File: src/rtl/lc4_issue_queue_ooo.sv
// LC4 out-of-order issue queue: collapsing age-ordered buffer with tag wakeup and a stallable issue slot.
// Optional perf counters are built when LC4_IQ_PERF_CTR_EN is defined.
module lc4_issue_queue_ooo #(
    parameter int DEPTH     = 8,
    parameter int PREG_BITS = 4,
    parameter int ROB_BITS  = 3,
    parameter int WB_CH     = 4,
    parameter int PAYLOAD_W = 48,
    localparam int CNT_W    = $clog2(DEPTH + 1),
    localparam int IDX_W    = $clog2(DEPTH)
) (
    input  logic                       clk,
    input  logic                       rst,
    input  logic                       flush,
    input  logic                       dp_valid,
    output logic                       dp_ready,
    input  logic [PAYLOAD_W-1:0]       dp_payload,
    input  logic [PREG_BITS-1:0]       dp_pr1,
    input  logic [PREG_BITS-1:0]       dp_pr2,
    input  logic [PREG_BITS-1:0]       dp_prd,
    input  logic                       dp_r1_rdy,
    input  logic                       dp_r2_rdy,
    input  logic [ROB_BITS-1:0]        dp_rob_idx,
    input  logic [WB_CH-1:0]           wk_valid,
    input  logic [WB_CH*PREG_BITS-1:0] wk_prd,
    output logic                       is_valid,
    input  logic                       is_stall,
    output logic [PAYLOAD_W-1:0]       is_payload,
    output logic [PREG_BITS-1:0]       is_pr1sel,
    output logic [PREG_BITS-1:0]       is_pr2sel,
    output logic [PREG_BITS-1:0]       is_prd,
    output logic [ROB_BITS-1:0]        is_rob_index,
    output logic [CNT_W-1:0]           iq_count,
    output logic [15:0]                perf_issue_cnt,
    output logic [15:0]                perf_full_cnt
);

    typedef struct packed {
        logic [PAYLOAD_W-1:0] pl;
        logic [PREG_BITS-1:0] pr1;
        logic [PREG_BITS-1:0] pr2;
        logic [PREG_BITS-1:0] prd;
        logic [ROB_BITS-1:0]  rob;
        logic                 r1;
        logic                 r2;
    } ent_t;

    function automatic logic wake(input logic [PREG_BITS-1:0]       tag,
                                  input logic [WB_CH-1:0]           v,
                                  input logic [WB_CH*PREG_BITS-1:0] t);
        wake = 1'b0;
        for (int k = 0; k < WB_CH; k++)
            if (v[k] && t[k*PREG_BITS +: PREG_BITS] == tag) wake = 1'b1;
    endfunction

    ent_t                 ent_q [DEPTH];
    ent_t                 ent_w [DEPTH];
    ent_t                 ent_s [DEPTH];
    ent_t                 ent_d [DEPTH];
    ent_t                 dp_ent;
    logic [DEPTH-1:0]     elig;
    logic                 any_elig;
    logic [IDX_W-1:0]     sel_idx;
    logic                 adv, take, dp_acc;
    logic [CNT_W-1:0]     count_q, count_d, count_after;

    logic                 is_valid_q;
    logic [PAYLOAD_W-1:0] is_pl_q;
    logic [PREG_BITS-1:0] is_pr1_q, is_pr2_q, is_prd_q;
    logic [ROB_BITS-1:0]  is_rob_q;

    assign dp_ready = (count_q < CNT_W'(DEPTH));
    assign adv      = !is_valid_q || !is_stall;
    assign take     = adv && any_elig;
    assign dp_acc   = dp_valid && dp_ready;

    always_comb begin
        for (int i = 0; i < DEPTH; i++) begin
            ent_w[i]    = ent_q[i];
            ent_w[i].r1 = ent_q[i].r1 | wake(ent_q[i].pr1, wk_valid, wk_prd);
            ent_w[i].r2 = ent_q[i].r2 | wake(ent_q[i].pr2, wk_valid, wk_prd);
            elig[i]     = (CNT_W'(i) < count_q) && ent_w[i].r1 && ent_w[i].r2;
        end
        any_elig = 1'b0;
        sel_idx  = '0;
        // Scan downward so the oldest eligible entry wins.
        for (int i = DEPTH - 1; i >= 0; i--) begin
            if (elig[i]) begin
                any_elig = 1'b1;
                sel_idx  = IDX_W'(i);
            end
        end
    end

    always_comb begin
        dp_ent.pl   = dp_payload;
        dp_ent.pr1  = dp_pr1;
        dp_ent.pr2  = dp_pr2;
        dp_ent.prd  = dp_prd;
        dp_ent.rob  = dp_rob_idx;
        dp_ent.r1   = dp_r1_rdy | wake(dp_pr1, wk_valid, wk_prd);
        dp_ent.r2   = dp_r2_rdy | wake(dp_pr2, wk_valid, wk_prd);
        count_after = count_q - CNT_W'(take);
        count_d     = count_after + CNT_W'(dp_acc);
        for (int i = 0; i < DEPTH - 1; i++) ent_s[i] = ent_w[i + 1];
        ent_s[DEPTH-1] = '0;
        for (int i = 0; i < DEPTH; i++) begin
            ent_d[i] = (take && IDX_W'(i) >= sel_idx) ? ent_s[i] : ent_w[i];
            // New entry lands at the tail that remains after this cycle's removal.
            if (dp_acc && CNT_W'(i) == count_after) ent_d[i] = dp_ent;
        end
    end

    // Entry contents are qualified by count_q, so they need no reset.
    always_ff @(posedge clk) begin
        for (int i = 0; i < DEPTH; i++) ent_q[i] <= ent_d[i];
    end

    always_ff @(posedge clk) begin
        if (rst) begin
            count_q    <= '0;
            is_valid_q <= 1'b0;
            is_pl_q    <= '0;
            is_pr1_q   <= '0;
            is_pr2_q   <= '0;
            is_prd_q   <= '0;
            is_rob_q   <= '0;
        end else if (flush) begin
            count_q    <= '0;
            is_valid_q <= 1'b0;
        end else begin
            count_q <= count_d;
            if (adv) begin
                is_valid_q <= any_elig;
                if (any_elig) begin
                    is_pl_q  <= ent_w[sel_idx].pl;
                    is_pr1_q <= ent_w[sel_idx].pr1;
                    is_pr2_q <= ent_w[sel_idx].pr2;
                    is_prd_q <= ent_w[sel_idx].prd;
                    is_rob_q <= ent_w[sel_idx].rob;
                end
            end
        end
    end

    assign is_valid     = is_valid_q;
    assign is_payload   = is_pl_q;
    assign is_pr1sel    = is_pr1_q;
    assign is_pr2sel    = is_pr2_q;
    assign is_prd       = is_prd_q;
    assign is_rob_index = is_rob_q;
    assign iq_count     = count_q;

`ifdef LC4_IQ_PERF_CTR_EN
    logic [15:0] perf_issue_q, perf_full_q;

    always_ff @(posedge clk) begin
        if (rst) begin
            perf_issue_q <= '0;
            perf_full_q  <= '0;
        end else begin
            if (take && !flush && perf_issue_q != 16'hFFFF) perf_issue_q <= perf_issue_q + 16'd1;
            if (count_q == CNT_W'(DEPTH) && perf_full_q != 16'hFFFF) perf_full_q <= perf_full_q + 16'd1;
        end
    end

    assign perf_issue_cnt = perf_issue_q;
    assign perf_full_cnt  = perf_full_q;
`else
    assign perf_issue_cnt = 16'h0000;
    assign perf_full_cnt  = 16'h0000;
`endif

endmodule

File: config.mk
export PLATFORM = asap7
export DESIGN_NAME = lc4_issue_queue_ooo
export DESIGN_NICKNAME = d
export VERILOG_FILES = /design/src/rtl/lc4_issue_queue_ooo.sv
export SDC_FILE = /design/constraint.sdc
export NUM_CORES = 1
export LEC_CHECK = 0
export ABC_CLOCK_PERIOD_IN_PS = 740
export BUFFER_PORTS_ARGS = -buffer_cell BUFx3_ASAP7_75t_R
export CAP_MARGIN = 40
export CORE_MARGIN = 2
export CORE_UTILIZATION = 52
export CORNER = BC
export CTS_BUF_LIST = BUFx8_ASAP7_75t_R
export DETAILED_ROUTE_END_ITERATION = 12
export GPL_ROUTABILITY_DRIVEN = 0
export PLACE_DENSITY = 0.71
export SYNTH_ARGS = -nofsm -noshare
export SYNTH_HDL_FRONTEND = slang
export SYNTH_SLANG_ARGS = --single-unit
File: constraint.sdc
# times in ps, capacitances in fF
create_clock -name clk -period 740 [get_ports clk]
set_clock_uncertainty 10 [all_clocks]
set_input_delay 74 -clock clk [delete_from_list [all_inputs] [get_ports clk]]
set_output_delay 74 -clock clk [all_outputs]
set_load 0.5 [all_outputs]
File: asap7_excerpts/config.mk
# Some lines of asap7/config.mk
# A value set with ?= is a default, which the design's own settings replace.
export DONT_USE_CELLS          = *x1p*_ASAP7* *xp*_ASAP7*
export DONT_USE_CELLS          += SDF* ICG*
export IO_PLACER_H             ?= M4
export IO_PLACER_V             ?= M5
export PLACE_DENSITY ?= 0.60
export MIN_ROUTING_LAYER       ?= M2
export MIN_CLK_ROUTING_LAYER   ?= M4
export MAX_ROUTING_LAYER       ?= M7
File: asap7_excerpts/tech.lef
# Some lines of asap7/lef/asap7_tech_1x_201209.lef
LAYER M2
  TYPE ROUTING ;
  DIRECTION HORIZONTAL ;
  WIDTH 0.018 ;
  PITCH 0.045 0.036 ;
END M2
LAYER M3
  TYPE ROUTING ;
  DIRECTION VERTICAL ;
  PITCH 0.036 ;
  WIDTH 0.018 ;
END M3
LAYER M4
  TYPE ROUTING ;
  DIRECTION HORIZONTAL ;
  PITCH 0.048 ;
  WIDTH 0.024 ;
END M4
LAYER M5
  TYPE ROUTING ;
  DIRECTION VERTICAL ;
  PITCH 0.048 ;
  WIDTH 0.024 ;
END M5
LAYER M6
  TYPE ROUTING ;
  DIRECTION HORIZONTAL ;
  PITCH 0.064 ;
  WIDTH 0.032 ;
END M6
LAYER M7
  TYPE ROUTING ;
  DIRECTION VERTICAL ;
  PITCH 0.064 ;
  WIDTH 0.032 ;
  TYPE ROUTING ;
  DIRECTION VERTICAL ;
END M7
# Some lines of asap7/lef/asap7sc7p5t_28_R_1x_220121a.lef
SITE asap7sc7p5t
  CLASS CORE ;
  SIZE 0.054 BY 0.270 ;
END asap7sc7p5t
File: asap7_excerpts/setRC.tcl
# Some lines of asap7/setRC.tcl
# Resistance in kohm and capacitance in fF, per um of wire. Final timing uses extracted values instead.
set_layer_rc -layer M2 -resistance 4.62311E-02 -capacitance 1.84542E-01
set_layer_rc -layer M3 -resistance 3.63251E-02 -capacitance 1.53955E-01
set_layer_rc -layer M4 -resistance 2.03083E-02 -capacitance 1.89434E-01
set_layer_rc -layer M5 -resistance 1.93005E-02 -capacitance 1.71593E-01
set_layer_rc -layer M6 -resistance 1.18619E-02 -capacitance 1.76146E-01
set_layer_rc -layer M7 -resistance 1.25311E-02 -capacitance 1.47030E-01
set_wire_rc -signal -resistance 3.23151E-02 -capacitance 1.73323E-01
set_wire_rc -clock -resistance 5.13971E-02 -capacitance 1.44549E-01
File: asap7_excerpts/cells.lib
/* An excerpt, not the whole library; the values are those that the flow read. Cells: for some kinds
   of gate, the type with the most total area after synthesis of the first run. It also covers part
   of the worst setup path after layout of the first run. Some of that path's arcs have their delay
   table, with only the index points near the path's slews and loads. Of an arc's conditions, only
   those that set its delay on the path are kept. Further tables are examples, with their first few
   index points only. Units and nominal conditions, the same in each file, are given once.
   Everything else is left out. */
/* asap7/lib/NLDM/asap7sc7p5t_AO_RVT_FF_nldm_211120.lib.gz */
library (asap7sc7p5t_AO_RVT_FF_nldm_211120) {
  delay_model : table_lookup;
  capacitive_load_unit (1,ff);
  leakage_power_unit : "1pW";
  time_unit : "1ps";
  voltage_unit : "1V";
  nom_temperature : 0;
  nom_voltage : 0.77;
  operating_conditions (PVT_0P77V_0C) {
    process : 1;
    temperature : 0;
    voltage : 0.77;
  }
  lu_table_template (delay_template_7x7_x1) {
    variable_1 : input_net_transition;
    variable_2 : total_output_net_capacitance;
  }
  cell (AO21x1_ASAP7_75t_R) {
    area : 0.08748;
    pin (Y) {
      direction : output;
      function : "(A1 * A2) + (B)";
      timing () {
        related_pin : "B";
        timing_sense : positive_unate;
        timing_type : combinational;
        when : "(!A1 * A2)";
        cell_rise (delay_template_7x7_x1) {
          index_1 ("40, 80");
          index_2 ("0.72, 1.44, 2.88");
          values ( \
            "16.7949, 18.9545, 22.9151", \
            "20.3276, 22.5761, 26.5879" \
          );
        }
      }
    }
    pin (A1) {
      direction : input;
      capacitance : 0.620008;
    }
    pin (A2) {
      direction : input;
      capacitance : 0.634173;
    }
    pin (B) {
      direction : input;
      capacitance : 0.634463;
    }
  }
  cell (AOI211x1_ASAP7_75t_R) {
    area : 0.17496;
    leakage_power () {
      value : 49.4074;
    }
    pin (Y) {
      direction : output;
      function : "(!A1 * !B * !C) + (!A2 * !B * !C)";
    }
    pin (A1) {
      direction : input;
      capacitance : 0.91577;
    }
    pin (A2) {
      direction : input;
      capacitance : 0.997;
    }
    pin (B) {
      direction : input;
      capacitance : 0.975073;
    }
    pin (C) {
      direction : input;
      capacitance : 1.05968;
    }
  }
}
/* asap7/lib/NLDM/asap7sc7p5t_INVBUF_RVT_FF_nldm_220122.lib.gz */
library (asap7sc7p5t_INVBUF_RVT_FF_nldm_211120) {
  lu_table_template (delay_template_7x7_x1) {
    variable_1 : input_net_transition;
    variable_2 : total_output_net_capacitance;
  }
  cell (BUFx6f_ASAP7_75t_R) {
    area : 0.1458;
    pin (Y) {
      direction : output;
      function : "A";
      timing () {
        related_pin : "A";
        timing_sense : positive_unate;
        timing_type : combinational;
        cell_rise (delay_template_7x7_x1) {
          index_1 ("80, 160");
          index_2 ("23.04, 46.08");
          values ( \
            "33.6601, 44.03", \
            "39.6278, 50.11" \
          );
        }
      }
    }
    pin (A) {
      direction : input;
      capacitance : 1.33316;
    }
  }
}
/* asap7/lib/NLDM/asap7sc7p5t_OA_RVT_FF_nldm_211120.lib.gz */
library (asap7sc7p5t_OA_RVT_FF_nldm_211120) {
  lu_table_template (delay_template_7x7_x1) {
    variable_1 : input_net_transition;
    variable_2 : total_output_net_capacitance;
  }
  cell (OA21x2_ASAP7_75t_R) {
    area : 0.10206;
    leakage_power () {
      value : 118.393;
    }
    pin (Y) {
      direction : output;
      function : "(A1 * B) + (A2 * B)";
      timing () {
        related_pin : "A2";
        timing_sense : positive_unate;
        timing_type : combinational;
        cell_fall (delay_template_7x7_x1) {
          index_1 ("10, 20, 40, 80");
          index_2 ("23.04, 46.08");
          values ( \
            "45.7278, 72.5619", \
            "48.6815, 75.5031", \
            "53.6931, 80.4713", \
            "60.8561, 87.7316" \
          );
        }
      }
    }
    pin (A1) {
      direction : input;
      capacitance : 0.618357;
    }
    pin (A2) {
      direction : input;
      capacitance : 0.64849;
    }
    pin (B) {
      direction : input;
      capacitance : 0.636321;
    }
  }
}
/* asap7/lib/NLDM/asap7sc7p5t_SIMPLE_RVT_FF_nldm_211120.lib.gz */
library (asap7sc7p5t_SIMPLE_RVT_FF_nldm_250407) {
  lu_table_template (delay_template_7x7) {
    variable_1 : input_net_transition;
    variable_2 : total_output_net_capacitance;
  }
  cell (AND4x2_ASAP7_75t_R) {
    area : 0.11664;
    pin (Y) {
      direction : output;
      function : "(A * B * C * D)";
      timing () {
        related_pin : "C";
        timing_sense : positive_unate;
        timing_type : combinational;
        cell_rise (delay_template_7x7) {
          index_1 ("40, 80, 160, 320");
          index_2 ("23.04, 46.08");
          values ( \
            "64.6129, 95.3696", \
            "69.1761, 100.047", \
            "76.0056, 107.025", \
            "86.6389, 117.699" \
          );
        }
      }
    }
    pin (A) {
      direction : input;
      capacitance : 0.656848;
    }
    pin (B) {
      direction : input;
      capacitance : 0.613642;
    }
    pin (C) {
      direction : input;
      capacitance : 0.611367;
    }
    pin (D) {
      direction : input;
      capacitance : 0.629098;
    }
  }
  cell (OR4x2_ASAP7_75t_R) {
    area : 0.11664;
    pin (Y) {
      direction : output;
      function : "(A) + (B) + (C) + (D)";
      timing () {
        related_pin : "A";
        timing_sense : positive_unate;
        timing_type : combinational;
        cell_fall (delay_template_7x7) {
          index_1 ("5, 10, 20, 40");
          index_2 ("1.44, 2.88, 5.76");
          values ( \
            "27.9119, 31.1941, 36.4404", \
            "28.9466, 32.2239, 37.4677", \
            "31.5545, 34.8224, 40.0703", \
            "37.1811, 40.4556, 45.665" \
          );
        }
      }
    }
    pin (A) {
      direction : input;
      capacitance : 0.656953;
    }
    pin (B) {
      direction : input;
      capacitance : 0.61397;
    }
    pin (C) {
      direction : input;
      capacitance : 0.611683;
    }
    pin (D) {
      direction : input;
      capacitance : 0.629715;
    }
  }
  cell (XNOR2x1_ASAP7_75t_R) {
    area : 0.17496;
    pin (Y) {
      direction : output;
      function : "(A * B) + (!A * !B)";
      timing () {
        related_pin : "B";
        timing_sense : non_unate;
        timing_type : combinational;
        cell_rise (delay_template_7x7) {
          index_1 ("80, 160, 320");
          index_2 ("5.76, 11.52, 23.04");
          values ( \
            "36.0884, 52.9014, 82.6742", \
            "46.808, 66.8938, 101.004", \
            "62.5635, 87.5743, 128.546" \
          );
        }
      }
    }
    pin (A) {
      direction : input;
      capacitance : 1.68122;
    }
    pin (B) {
      direction : input;
      capacitance : 1.69924;
    }
  }
  cell (XOR2x2_ASAP7_75t_R) {
    area : 0.16038;
    cell_leakage_power : 157.72;
    leakage_power () {
      value : 157.72;
    }
    pin (Y) {
      direction : output;
      function : "(A * !B) + (!A * B)";
    }
    pin (A) {
      direction : input;
      capacitance : 0.995826;
    }
    pin (B) {
      direction : input;
      capacitance : 1.08174;
    }
  }
}
/* asap7/lib/NLDM/asap7sc7p5t_SEQ_RVT_FF_nldm_220123.lib */
library (asap7sc7p5t_SEQ_RVT_FF_nldm_220123) {
  lu_table_template (delay_template_7x7) {
    variable_1 : input_net_transition;
    variable_2 : total_output_net_capacitance;
  }
  power_lut_template (passive_power_template_7x1) {
    variable_1 : input_transition_time;
  }
  cell (DFFHQNx1_ASAP7_75t_R) {
    area : 0.2916;
    leakage_power () {
      value : 150.698;
    }
    pin (QN) {
      direction : output;
      function : "IQN";
      timing () {
        related_pin : "CLK";
        timing_sense : non_unate;
        timing_type : rising_edge;
        cell_rise (delay_template_7x7) {
          index_1 ("10, 20");
          index_2 ("2.88, 5.76, 11.52");
          values ( \
            "44.0722, 53.2093, 69.1807", \
            "46.6707, 55.7888, 71.7458" \
          );
        }
      }
    }
    pin (CLK) {
      direction : input;
      capacitance : 0.52201;
      internal_power () {
        when : "(!D * !QN)";
        fall_power (passive_power_template_7x1) {
          index_1 ("5, 10, 20");
          values ( \
            "0.729938, 0.724046, 0.718802" \
          );
        }
      }
    }
    pin (D) {
      direction : input;
      capacitance : 0.62135;
    }
    ff (IQN,IQNN) {
      clocked_on : "CLK";
      next_state : "!D";
    }
  }
}
# Use of the excerpt's cells after synthesis of the first run

Instances and area:

| library cell     | number | area of all instances (sq um) |
|---|---|---|
| DFFHQNx1         | 588    | 171.461 |
| AOI211x1         | 408    | 71.384 |
| OA21x2           | 419    | 42.763 |
| AO21x1           | 418    | 36.567 |
| XOR2x2           | 220    | 35.284 |
| BUFx6f           | 41     | 5.978 |
| XNOR2x1          | 1      | 0.175 |
| OR4x2            | 1      | 0.117 |
| other types (31) | 1931   | 178.532 |
| all cells        | 4027   | 542.259 |

# Worst setup path after layout of the first run, arc by arc

Loads are pin plus wire capacitance. Wire resistance can move a delay away from a plain table lookup.

Kind: flip-flop to flip-flop
Clock arrival at the launching flip-flop: 72.3 ps

Arc by arc:

| library cell | arc       | edge in and out | wire delay to the input (ps) | input transition (ps) | fanout | load capacitance (fF) | cell delay (ps) | output arrival (ps) |
|---|---|---|---|---|---|---|---|---|
| DFFHQNx1     | CLK to QN | rise to rise    | 0.0                          | 12.5                  | 7      | 9.82                  | 63.6            | 135.9 |
| XOR2x2       | A to Y    | rise to fall    | 4.2                          | 70.2                  | 1      | 0.64                  | 33.1            | 173.1 |
| AND5x1       | E to Y    | fall to fall    | 0.1                          | 8.3                   | 1      | 0.96                  | 18.8            | 192.0 |
| OR5x1        | E to Y    | fall to fall    | 0.1                          | 8.0                   | 4      | 4.89                  | 45.5            | 237.6 |
| AND3x1       | C to Y    | fall to fall    | 1.6                          | 35.3                  | 3      | 2.87                  | 24.5            | 263.7 |
| OR4x2        | A to Y    | fall to fall    | 0.3                          | 17.4                  | 5      | 5.33                  | 38.3            | 302.3 |
| OA21x2       | A2 to Y   | fall to fall    | 0.5                          | 23.2                  | 28     | 36.56                 | 59.8            | 362.5 |
| XNOR2x1      | B to Y    | fall to rise    | 4.2                          | 105.4                 | 8      | 11.24                 | 56.0            | 422.7 |
| AND4x2       | C to Y    | rise to rise    | 0.9                          | 87.2                  | 34     | 37.89                 | 82.9            | 506.5 |
| BUFx6f       | A to Y    | rise to rise    | 13.2                         | 135.9                 | 32     | 32.73                 | 39.3            | 559.0 |
| AO21x1       | B to Y    | rise to rise    | 8.0                          | 47.7                  | 1      | 0.70                  | 17.4            | 584.4 |
| OA21x2       | B to Y    | rise to rise    | 0.1                          | 7.9                   | 1      | 0.89                  | 15.8            | 600.2 |

Data arrival time: 600.3 ps
Required time: 791.0 ps
Setup slack: 190.7 ps

==> results of run 1 <==
[cell usage in the layout (no fill, tap or decap), drive strengths merged]
cell | Yosys | routed
OAI21 | 68 | 68
NOR3 | 1 | 1
NAND3 | 2 | 2
AO211 | 2 | 2
OR4 | 56 | 56
XNOR2 | 72 | 72
DFFHQN | 588 | 588
INV | 224 | 258
BUF | 476 | 310
NAND2 | 336 | 336
OA211 | 198 | 198
OR5 | 24 | 24
AOI211 | 408 | 408
AND5 | 65 | 65
XOR2 | 220 | 220
NOR2 | 32 | 32
AOI21 | 5 | 5
OR3 | 4 | 4
OA33 | 1 | 1
AO221 | 36 | 36
OA21 | 419 | 419
OR2 | 9 | 9
AND4 | 13 | 13
AND2 | 219 | 219
AO21 | 464 | 464
AO32 | 1 | 1
AND3 | 20 | 20
AO22 | 54 | 54
OAI22 | 9 | 9
TIELO | 1 | 32
[layout make-up]
type	count	area (µm²)	share of cell area
tie	32	1.40	0.00253
inverter	224	9.80	0.0177
multi-input combinational	2738	321	0.581
timing repair buffer	225	23.5	0.0425
tap	298	8.69	0.0157
clock inverter	34	1.88	0.00340
sequential	588	171	0.310
clock buffer	85	14.9	0.0269
[sequential cells by signal, summed over array words and instances (netlist names)]
name and count:
ent_q 520, iq_count 4, is_payload 48, is_pr1sel 4, is_pr2sel 4, is_prd 4
is_rob_index 3, is_valid 1
[routing by layer]
| metal | routed length (µm) | vias up |
|---|---|---|
| M2 | 5200 | 21900 |
| M3 | 6860 | 2874 |
| M1 | - | 13900 |
| M6 | 5 | 0 |
| M5 | 495 | 2 |
| M7 | 0 | - |
| M4 | 1730 | 315 |
[logic make-up (layout without fill, tap and decap cells)]
| logic type | count (synthesis) | in the layout | synth area share |
|---|---|---|---|
| other | 1 | 32 | 0.0000807 |
| XOR/XNOR | 292 | 292 | 0.0864 |
| flip-flops | 588 | 588 | 0.316 |
| AO/OA/AOI/OAI | 1665 | 1665 | 0.371 |
| AND/OR/NAND/NOR | 781 | 781 | 0.133 |
| buffers and inverters | 700 | 568 | 0.0925 |
[critical path: stages, from the launching register on]
cell and delay, ps:
DFFHQNx1 64, XOR2x2 33, AND5x1 19, OR5x1 45, AND3x1 24, OR4x2 38, OA21x2 60, XNOR2x1 56
AND4x2 83, BUFx6f 39, AO21x1 17, OA21x2 16
[power groups by stage]
stage / Sequential [mW] / Combinational, mW / Clock [mW]
detailed placement: 2.80 / 3.66 / 0
floorplan: 2.61 / 3.49 / 0
CTS: 2.76 / 3.67 / 0.988
global placement: 2.80 / 3.61 / 0
global route: 2.80 / 3.83 / 1.03
finish: 2.77 / 3.70 / 0.989
[per-stage QoR]
stage / hold WS, ps / cell area, µm² / total power, mW / util / worst slack (ps)
6_report: 10.8 / 553 / 7.46 / 0.534 / 191
5_1_grt: 5.43 / 553 / 7.66 / 0.534 / 182
4_1_cts: 4.08 / 553 / 7.42 / 0.534 / 207
3_5_place_dp: 25.5 / 536 / 6.46 / 0.517 / 162
3_3_place_gp: 25.7 / 533 / 6.41 / 0.515 / 161
2_1_floorplan: 24.4 / 544 / 6.10 / - / 323
[worst max path at each step]
stage,from,to,slack [ps],cells after the start
after floorplan,wk_prd[7],ent_q[1][146],323,15
after global routing,ent_q[1][205],ent_q[1][171],182,11
after detailed placement,wk_prd[12],ent_q[1][166],162,12
after CTS,ent_q[1][205],ent_q[1][167],207,11
final,ent_q[1][10],ent_q[1][167],191,11
after global placement,wk_prd[12],ent_q[1][166],161,12
==> reports/results.tsv, run 1 <==
stage	metric	value	unit
finish	areaGrowthSynthToFinish	1.97	%
detailed_routing	drc_errors	0	
yosys	synth_top_area_share	0.316	
yosys	synth.area.top_cells	DFFHQNx1, AOI211x1, OA21x2, AO21x1, XOR2x2	
global_route	track_usage	0.125	
clock_network	cts-root-buf	BUFx8	
power_and_ir_drop	p_switching	2.60	mW
power_and_ir_drop	p_seq_frac	0.371	
die	core	0.00104	mm²
detailed_routing	firstDrtPassIters	4	
place	dp_cells	4104	
power_and_ir_drop	p_leak	346	nW
global_route	grt_pass1_vias	33700	
setup_path	worstPathArrival	600	ps
run	max_cap_violations	0	
detailed_routing	drtIter0Drc	985	
global_route	gr-max-usage-layer	M2	
clock_network	clk_latency	73	ps
yosys	yosysSeqAreaShare	0.316	
clock_network	postCtsSetupRepairBufs	0	
detailed_routing	ant_nets	0	
clock_network	cts.sinks	588	
yosys	yosysWarnings	1	
die	rows	119	
setup_path	start_kind	flop	
power_and_ir_drop	vdd_drop_max	5.66	mV
yosys	synth_area	542	µm²
timing	fin_tns_setup	0	ps
power_and_ir_drop	combPwrFrac	0.496	
setup_path	worstPathRequired	791	ps
clock_network	ctsResizeCount	0	
yosys	yosysMostFrequentCell	DFFHQNx1	
timing	fmax	1820	MHz
finish	drive_gt1_frac	0.388	
yosys	avgSynthCellArea	0.135	µm²
timing	slew-limit-headroom	0.159	
die	dieArea	0.00132	mm²
finish	final_cells	4224	
finish	antenna_cells	0	
detailed_routing	vias	39100	
clock_network	clk_pin_slew	13	ps
power_and_ir_drop	p_sw_frac	0.349	
timing	final_hold_viol_count	0	
global_route	grt_first_pass_wirelength	20700	µm
global_route	overflow	0	
global_route	grtUsagem2	0.298	
die	die_y	36.3	µm
global_route	grt_max_degree	118	
die	start_util	0.524	
finish	layout.nets	3970	
setup_path	cp_max_fo	34	
timing	tightest_slew	269	ps
power_and_ir_drop	clkPwrFrac	0.133	
die	fp.dieW	36.3	µm
finish	fill_cells	5283	
setup_path	r2r-end	ent_q[1][167]	
detailed_routing	detail_route.vias_per_cell	9.25	
global_route	use_m3	0.251	
power_and_ir_drop	intPower	4.85	mW
clock_network	htreeDepth	3	
timing	period_share	0.742	
power_and_ir_drop	power.density	13500	mW/mm²
timing	setup-violations-final	0	
timing	post-route-min-period	549	ps
place	place.port_buffers	158	
die	io_pins	191	
setup_path	r2r_slack	191	ps
hold_path	hold_path_end	ent_q[0][96]	
hold_path	hold_path.class	input port to flop	
timing	drv_slew	0	
yosys	netlist_instances	4027	
timing	rsz0062_at_grt	false	
setup_path	reg2reg_depth	11	
clock_network	ctsLongestPathBuffers	3	
clock_network	numCtsBuffers	71	
clock_network	holdBufCountCts	0	
detailed_routing	post_drt_wl_per_cell	3.38	µm
status	status	completed	
setup_path	regToRegStartpoint	ent_q[1][10]	
yosys	ys_types	39	
yosys	ys_ff_latch	588	
yosys	synth_top_cell_by_area	DFFHQNx1	
yosys	synth_commonest_cells	DFFHQNx1, OA21x2, AO21x1	
hold_path	hp-start	dp_payload[14]	
global_route	m4_usage	0.0308	
setup_path	end_kind	flop	
setup_path	crit_type	flop to flop	
clock_network	cts_tree	done	
yosys	synth_ff_type	DFFHQNx1	
place	dp_hpwl	8630	µm
detailed_routing	wirelength	14300	µm
hold_path	holdPathStages	2	
yosys	async_flop_share	0	
(Power assumes the default switching activity.)
==> inputs of run 2 (changes only) <==
ABC_CLOCK_PERIOD_IN_PS = 555   (was 740)
clock period = 555 ps   (was 740 ps; I/O delays follow)
==> run 2 against run 1 <==
Cell count is 2.8% higher. Clock power rose by 34%. Highest routed layer is now M5. Clock-buffer cell count up 2. Non-clock buffer count rose by 117. Global-route usage hardly changed.
==> reports/results.tsv, run 2 (synthesized netlist as in run 1, its figures left out) <==
stage	metric	value	unit	change
timing	post-route-min-period	469	ps	-80.1 ps
power_and_ir_drop	clkPwrFrac	0.133		about the same
global_route	overflow	0		unchanged
global_route	track_usage	0.125		-0.000323
timing	tightest_slew	181	ps	-88.5 ps
setup_path	endpoint	ent_q[0][117]		
global_route	grt_max_degree	77		-35%
setup_path	critical_path.startpoint	ent_q[1][16]		
die	core	0.00104	mm²	unchanged
power_and_ir_drop	p_switching	3.47	mW	+33%
die	rows	119		unchanged
timing	final_hold_viol_count	0		unchanged
place	dp_hpwl	9090	µm	+5.3%
power_and_ir_drop	p_leak	353	nW	+2.1%
place	post-place-ws	76.4	ps	-86.1 ps
timing	drv_slew	0		unchanged
detailed_routing	drtIter0Drc	907		-7.9%
finish	finalInstanceArea	562	µm²	+1.6%
setup_path	worstPathArrival	520	ps	-80 ps
finish	fin_util	0.542		+0.00863
setup_path	worstPathRequired	606	ps	-185 ps
die	dieArea	0.00132	mm²	unchanged
status	status	completed		
power_and_ir_drop	combPwrFrac	0.497		about the same
timing	fin_tns_setup	0	ps	unchanged
detailed_routing	vias	39600		+1.4%
power_and_ir_drop	p_sw_frac	0.348		-0.000696
setup_path	r2r-end	ent_q[0][117]		
hold_path	holdPathStages	3		+1
die	fp.dieW	36.3	µm	unchanged
finish	areaGrowthSynthToFinish	3.62	%	
setup_path	cp_max_fo	28		-18%
timing	setup_ws	85.8	ps	-105 ps
global_route	grt_first_pass_wirelength	20800	µm	+0.68%
timing	rsz0062_at_grt	false		
hold_path	hold_path.class	input port to flop		
global_route	grt_pass1_vias	34700		+3.0%
setup_path	end_kind	flop		
setup_path	start_kind	flop		
timing	fmax	2130	MHz	+17%
finish	largest_reg_flops	520		unchanged
detailed_routing	wirelength	14200	µm	-0.38%
clock_network	cts.sinks	588		unchanged
setup_path	regToRegStartpoint	ent_q[1][16]		
clock_network	clk_latency	71	ps	about the same
clock_network	htreeDepth	3		unchanged
finish	drive_gt1_frac	0.405		+0.0171
detailed_routing	ant_nets	0		unchanged
clock_network	ctsLongestPathBuffers	3		unchanged
setup_path	crit_type	flop to flop		
power_and_ir_drop	vdd_drop_max	5.68	mV	+0.51%
finish	regMostFlops	ent_q		
clock_network	clk_pin_slew	12	ps	about the same
power_and_ir_drop	p_seq_frac	0.370		about the same
timing	slew-limit-headroom	0.435		+0.277
power_and_ir_drop	power.density	17700	mW/mm²	+32%
clock_network	cts-root-buf	BUFx8		
detailed_routing	post_drt_wl_per_cell	3.28	µm	-3.1%
timing	setup-violations-final	0		unchanged
clock_network	numCtsBuffers	72		+1.4%
die	io_pins	191		unchanged
place	placed_area	539	µm²	+0.65%
setup_path	r2r_slack	86	ps	-105 ps
place	place.port_buffers	158		unchanged
run	max_cap_violations	0		unchanged
power_and_ir_drop	intPower	6.49	mW	+34%
detailed_routing	firstDrtPassIters	6		+2
finish	layout_commonest_cell	DFFHQNx1		
timing	period_share	0.845		+0.103
setup_path	reg2reg_depth	12		+1
detailed_routing	drc_errors	0		unchanged
detailed_routing	detail_route.vias_per_cell	9.13		-1.3%
die	die_y	36.3	µm	unchanged
finish	layout.nets	4088		+3.0%
finish	final_cell_mix	DFFHQNx1, OA21x2, AO21x1		
finish	antenna_cells	0		unchanged
clock_network	cts_tree	done		
finish	fill_cells	5348		+1.2%
die	start_util	0.524		unchanged
run 2: cell types whose count changed in the layout (fill, tap and decap cells not counted), sizes merged:
| cell | change |
|---|---|
| BUF | +119 |
| INV | -1 |
run 2: timing repair:
item | CTS | global route
hold endpoints to repair | 492 | 0
hold buffers | 77 | 0
setup buffers | 0 | 0
gates resized for setup | 0 | 0
run 2: worst min path at each step:
stage	slack (ps)	to	from
final	7	ent_q[0][41]	dp_payload[24]
after global routing	2	ent_q[0][222]	dp_payload[10]
after CTS	0.02	ent_q[0][83]	dp_payload[1]
after detailed placement	26	is_payload[5]	is_payload[5]
after global placement	25	is_pr1sel[1]	is_pr1sel[1]
after floorplan	24	is_payload[5]	is_payload[5]
run 2: power groups by stage:
| stage | Sequential (mW) | Combinational [mW] | Clock, mW |
|---|---|---|---|
| CTS | 3.68 | 4.92 | 1.33 |
| global placement | 3.73 | 4.84 | 0 |
| floorplan | 3.48 | 4.65 | 0 |
| detailed placement | 3.73 | 4.89 | 0 |
| finish | 3.69 | 4.95 | 1.33 |
| global route | 3.73 | 5.13 | 1.38 |
run 2: routing by layer:
metal / routed length (µm) / GRT usage / up-vias
M1: - / - / 14200
M2: 5230 / 0.297 / 22300
M3: 6930 / 0.256 / 2854
M4: 1730 / 0.0320 / 292
M5: 336 / 0.0195 / 0
M6: 0 / 0 / 0
M7: 0 / 0 / -
run 2: area by class of cell:
type	instances	area, µm²	share of cell area
well taps	298	8.69	0.0155
flip-flops and latches	588	171	0.305
clock inverters	33	1.71	0.00304
inverters	224	9.80	0.0174
clock buffers	87	15.2	0.0271
multi-input cells	2738	321	0.572
tie cells	32	1.40	0.00249
repair buffers	342	32.2	0.0574
run 2: per-stage QoR:
stage / instances / power [mW] / hold WS, ps
after floorplan: 4058 / 8.14 / 24.4
after global placement: 4142 / 8.57 / 25.3
after detailed placement: 4145 / 8.62 / 25.7
after CTS: 4342 / 9.92 / 0.0157
after global routing: 4342 / 10.2 / 2.36
final: 4342 / 9.97 / 7.40
run 2: critical path, cell delays in order (launching register included):
cell and delay, ps:
DFFHQNx1 63, XOR2x2 33, AND5x1 18, OR5x1 43, AND3x1 22, OR4x2 37, OA21x2 24, BUFx3 31
AND3x1 23, OA211x2 55, BUFx6f 32, AOI211x1 20, AO21x1 15
==> inputs of run 3 (changes only) <==
ABC_CLOCK_PERIOD_IN_PS = 490   (was 555)
clock period = 490 ps   (was 555 ps; I/O delays follow)
==> run 3 against run 2 <==
Routed wire length rose by 1.1%. Total power rose by 13%. Register-to-register slack got worse by 49 ps.
==> reports/results.tsv, run 3 (synthesized netlist as in run 1, its figures left out) <==
stage	metric	value	unit	change
status	status	completed		
clock_network	clk_pin_slew	12	ps	about the same
timing	tightest_slew	171	ps	-10.2 ps
timing	post-route-min-period	453	ps	-16.1 ps
setup_path	r2r_slack	37	ps	-49 ps
clock_network	holdBufCountCts	129		+68%
power_and_ir_drop	p_leak	360	nW	+1.9%
place	post-place-ws	38.5	ps	-37.9 ps
global_route	grt_first_pass_wirelength	21200	µm	+1.5%
detailed_routing	post_drt_wl_per_cell	3.26	µm	-0.52%
finish	multi_input_area	321	µm²	unchanged
setup_path	cp_common_cell	AND3x1		
finish	drive_gt1_frac	0.414		+0.00856
setup_path	end_kind	flop		
die	io_pins	191		unchanged
setup_path	worstPathArrival	505	ps	-15 ps
die	fp.dieW	36.3	µm	unchanged
setup_path	r2r-end	ent_q[0][99]		
timing	period_share	0.925		+0.0793
setup_path	path_cells	XOR2x2 > AND5x1 > OR5x1 > AND3x1 > OR4x2 > OA21x2 > BUFx6f > AND3x1 > OA211x2 > BUFx24 > AOI211x1 > AO21x1		
clock_network	ctsResizeCount	0		unchanged
power_and_ir_drop	intPower	7.34	mW	+13%
detailed_routing	detail_route.vias_per_cell	9.03		-1.0%
finish	areaGrowthSynthToFinish	4.86	%	
run	max_cap_violations	0		unchanged
timing	hold_ws	9.28	ps	+1.88 ps
detailed_routing	drc_errors	0		unchanged
detailed_routing	drtIter0Drc	1012		+12%
die	dieArea	0.00132	mm²	unchanged
setup_path	critPathTopFamily	simple AND/OR/NAND/NOR gates		
global_route	overflow	0		unchanged
clock_network	cts.sinks	588		unchanged
power_and_ir_drop	p_seq_frac	0.370		about the same
setup_path	start_kind	flop		
detailed_routing	maxUsedRoutingLayer	M6		
place	dp_hpwl	9240	µm	+1.7%
finish	final_cells	4413		+1.6%
clock_network	cts_tree	done		
die	die_y	36.3	µm	unchanged
finish	layout_commonest_cell	DFFHQNx1		
finish	layout.nets	4156		+1.7%
clock_network	htreeDepth	3		unchanged
power_and_ir_drop	power.density	19900	mW/mm²	+12%
clock_network	postCtsSetupRepairBufs	0		unchanged
die	core	0.00104	mm²	unchanged
hold_path	hold_path.class	input port to flop		
detailed_routing	firstDrtPassIters	5		-1
clock_network	cts-root-buf	BUFx8		
hold_path	hold_path_end	ent_q[1][139]		
timing	setup_ws	36.9	ps	-48.9 ps
finish	fill_cells	5399		+0.95%
power_and_ir_drop	combPwrFrac	0.499		+0.002
timing	rsz0062_at_grt	false		
timing	final_hold_viol_count	0		unchanged
hold_path	holdPathStages	3		unchanged
finish	regMostFlops	ent_q		
global_route	grt_pass1_vias	35000		+0.78%
die	start_util	0.524		unchanged
global_route	grt_max_degree	78		+1.3%
setup_path	cp_num_buf_inv	2		unchanged
die	rows	119		unchanged
detailed_routing	vias	39900		+0.58%
finish	fin_util	0.549		+0.00649
finish	final_cell_mix	DFFHQNx1, OA21x2, AO21x1		
timing	fin_tns_setup	0	ps	unchanged
place	place.port_buffers	158		unchanged
hold_path	hp-start	dp_pr2[0]		
timing	fmax	2210	MHz	+3.5%
finish	largest_reg_flops	520		unchanged
clock_network	clk_latency	73	ps	about the same
detailed_routing	wl_m2	5290	µm	+1.1%
clock_network	numCtsBuffers	73		+1.4%
timing	drv_slew	0		unchanged
clock_network	ctsLongestPathBuffers	3		unchanged
timing	setup-violations-final	0		unchanged
finish	ff_latch_area	171	µm²	unchanged
detailed_routing	dr_wl_m3	6890	µm	-0.62%
power_and_ir_drop	p_switching	3.97	mW	+14%
detailed_routing	ant_nets	0		unchanged
power_and_ir_drop	vdd_drop_max	8.98	mV	+58%
setup_path	cp_max_fo	44		+57%
setup_path	critical_path.startpoint	ent_q[1][211]		
power_and_ir_drop	p_sw_frac	0.351		+0.00243
setup_path	slowest_delay	66	ps	+3 ps
global_route	track_usage	0.127		+0.00190
detailed_routing	wirelength	14400	µm	+1.1%
timing	slew-limit-headroom	0.467		+0.0318
setup_path	worstPathRequired	542	ps	-64 ps
detailed_routing	wl_m4	1790	µm	+3.4%
setup_path	crit_slowest_cell	DFFHQNx1		
power_and_ir_drop	clkPwrFrac	0.130		-0.003
setup_path	regToRegStartpoint	ent_q[1][211]		
finish	antenna_cells	0		unchanged
setup_path	reg2reg_depth	12		unchanged
setup_path	crit_type	flop to flop		
place	dp_cells	4160		+0.36%
==> run 3: cell types whose count changed in the layout (fill, tap and decap cells not counted), moves of 3 or more <==
| cell | previous run | this run |
|---|---|---|
| BUFx2 | 77 | 129 |
| BUFx24 | 0 | 5 |
| BUFx3 | 212 | 218 |
| BUFx6f | 51 | 55 |
| BUFx8 | 87 | 82 |
| INVx1 | 248 | 255 |
| INVx4 | 1 | 4 |
==> run 3: power groups by stage <==
stage	Combinational [mW]	Clock, mW	Sequential, mW
floorplan	5.27	0	3.95
global placement	5.52	0	4.23
detailed placement	5.58	0	4.23
CTS	5.62	1.47	4.17
global route	5.87	1.53	4.23
finish	5.65	1.48	4.18
==> run 3: metal layers <==
metal	track usage	vias up
M6	0	0
M7	0	-
M5	0.0234	8
M1	-	14300
M4	0.0357	335
M3	0.255	2874
M2	0.302	22300
==> run 3: worst min-delay path, stage by stage <==
cell and delay, ps:
BUFx2 11, BUFx3 21, OA21x2 20
==> run 3: how the worst max path moves through the flow <==
| stage | end | cells past startpoint | slack [ps] |
|---|---|---|---|
| 2_1_floorplan | ent_q[1][146] | 15 | 98 |
| 3_3_place_gp | ent_q[0][105] | 13 | 40 |
| 3_5_place_dp | ent_q[0][122] | 13 | 38 |
| 4_1_cts | ent_q[0][90] | 12 | 58 |
| 5_1_grt | ent_q[0][96] | 12 | 33 |
| 6_report | ent_q[0][99] | 12 | 37 |
==> run 3: through the flow <==
| stage | cell area [µm²] | total power, mW |
|---|---|---|
| after global routing | 569 | 11.6 |
| after floorplan | 544 | 9.22 |
| final | 569 | 11.3 |
| after detailed placement | 543 | 9.81 |
| after CTS | 569 | 11.3 |
| after global placement | 542 | 9.75 |
==> run 3: area by class of cell <==
cell class                 instances  area share
tap                              298      0.0153
timing repair buffer             409      0.0692
clock buffer                      82      0.0252
clock inverter                    42     0.00390
sequential                       588       0.302
multi-input combinational       2738       0.565
tie                               32     0.00246
inverter                         224      0.0172
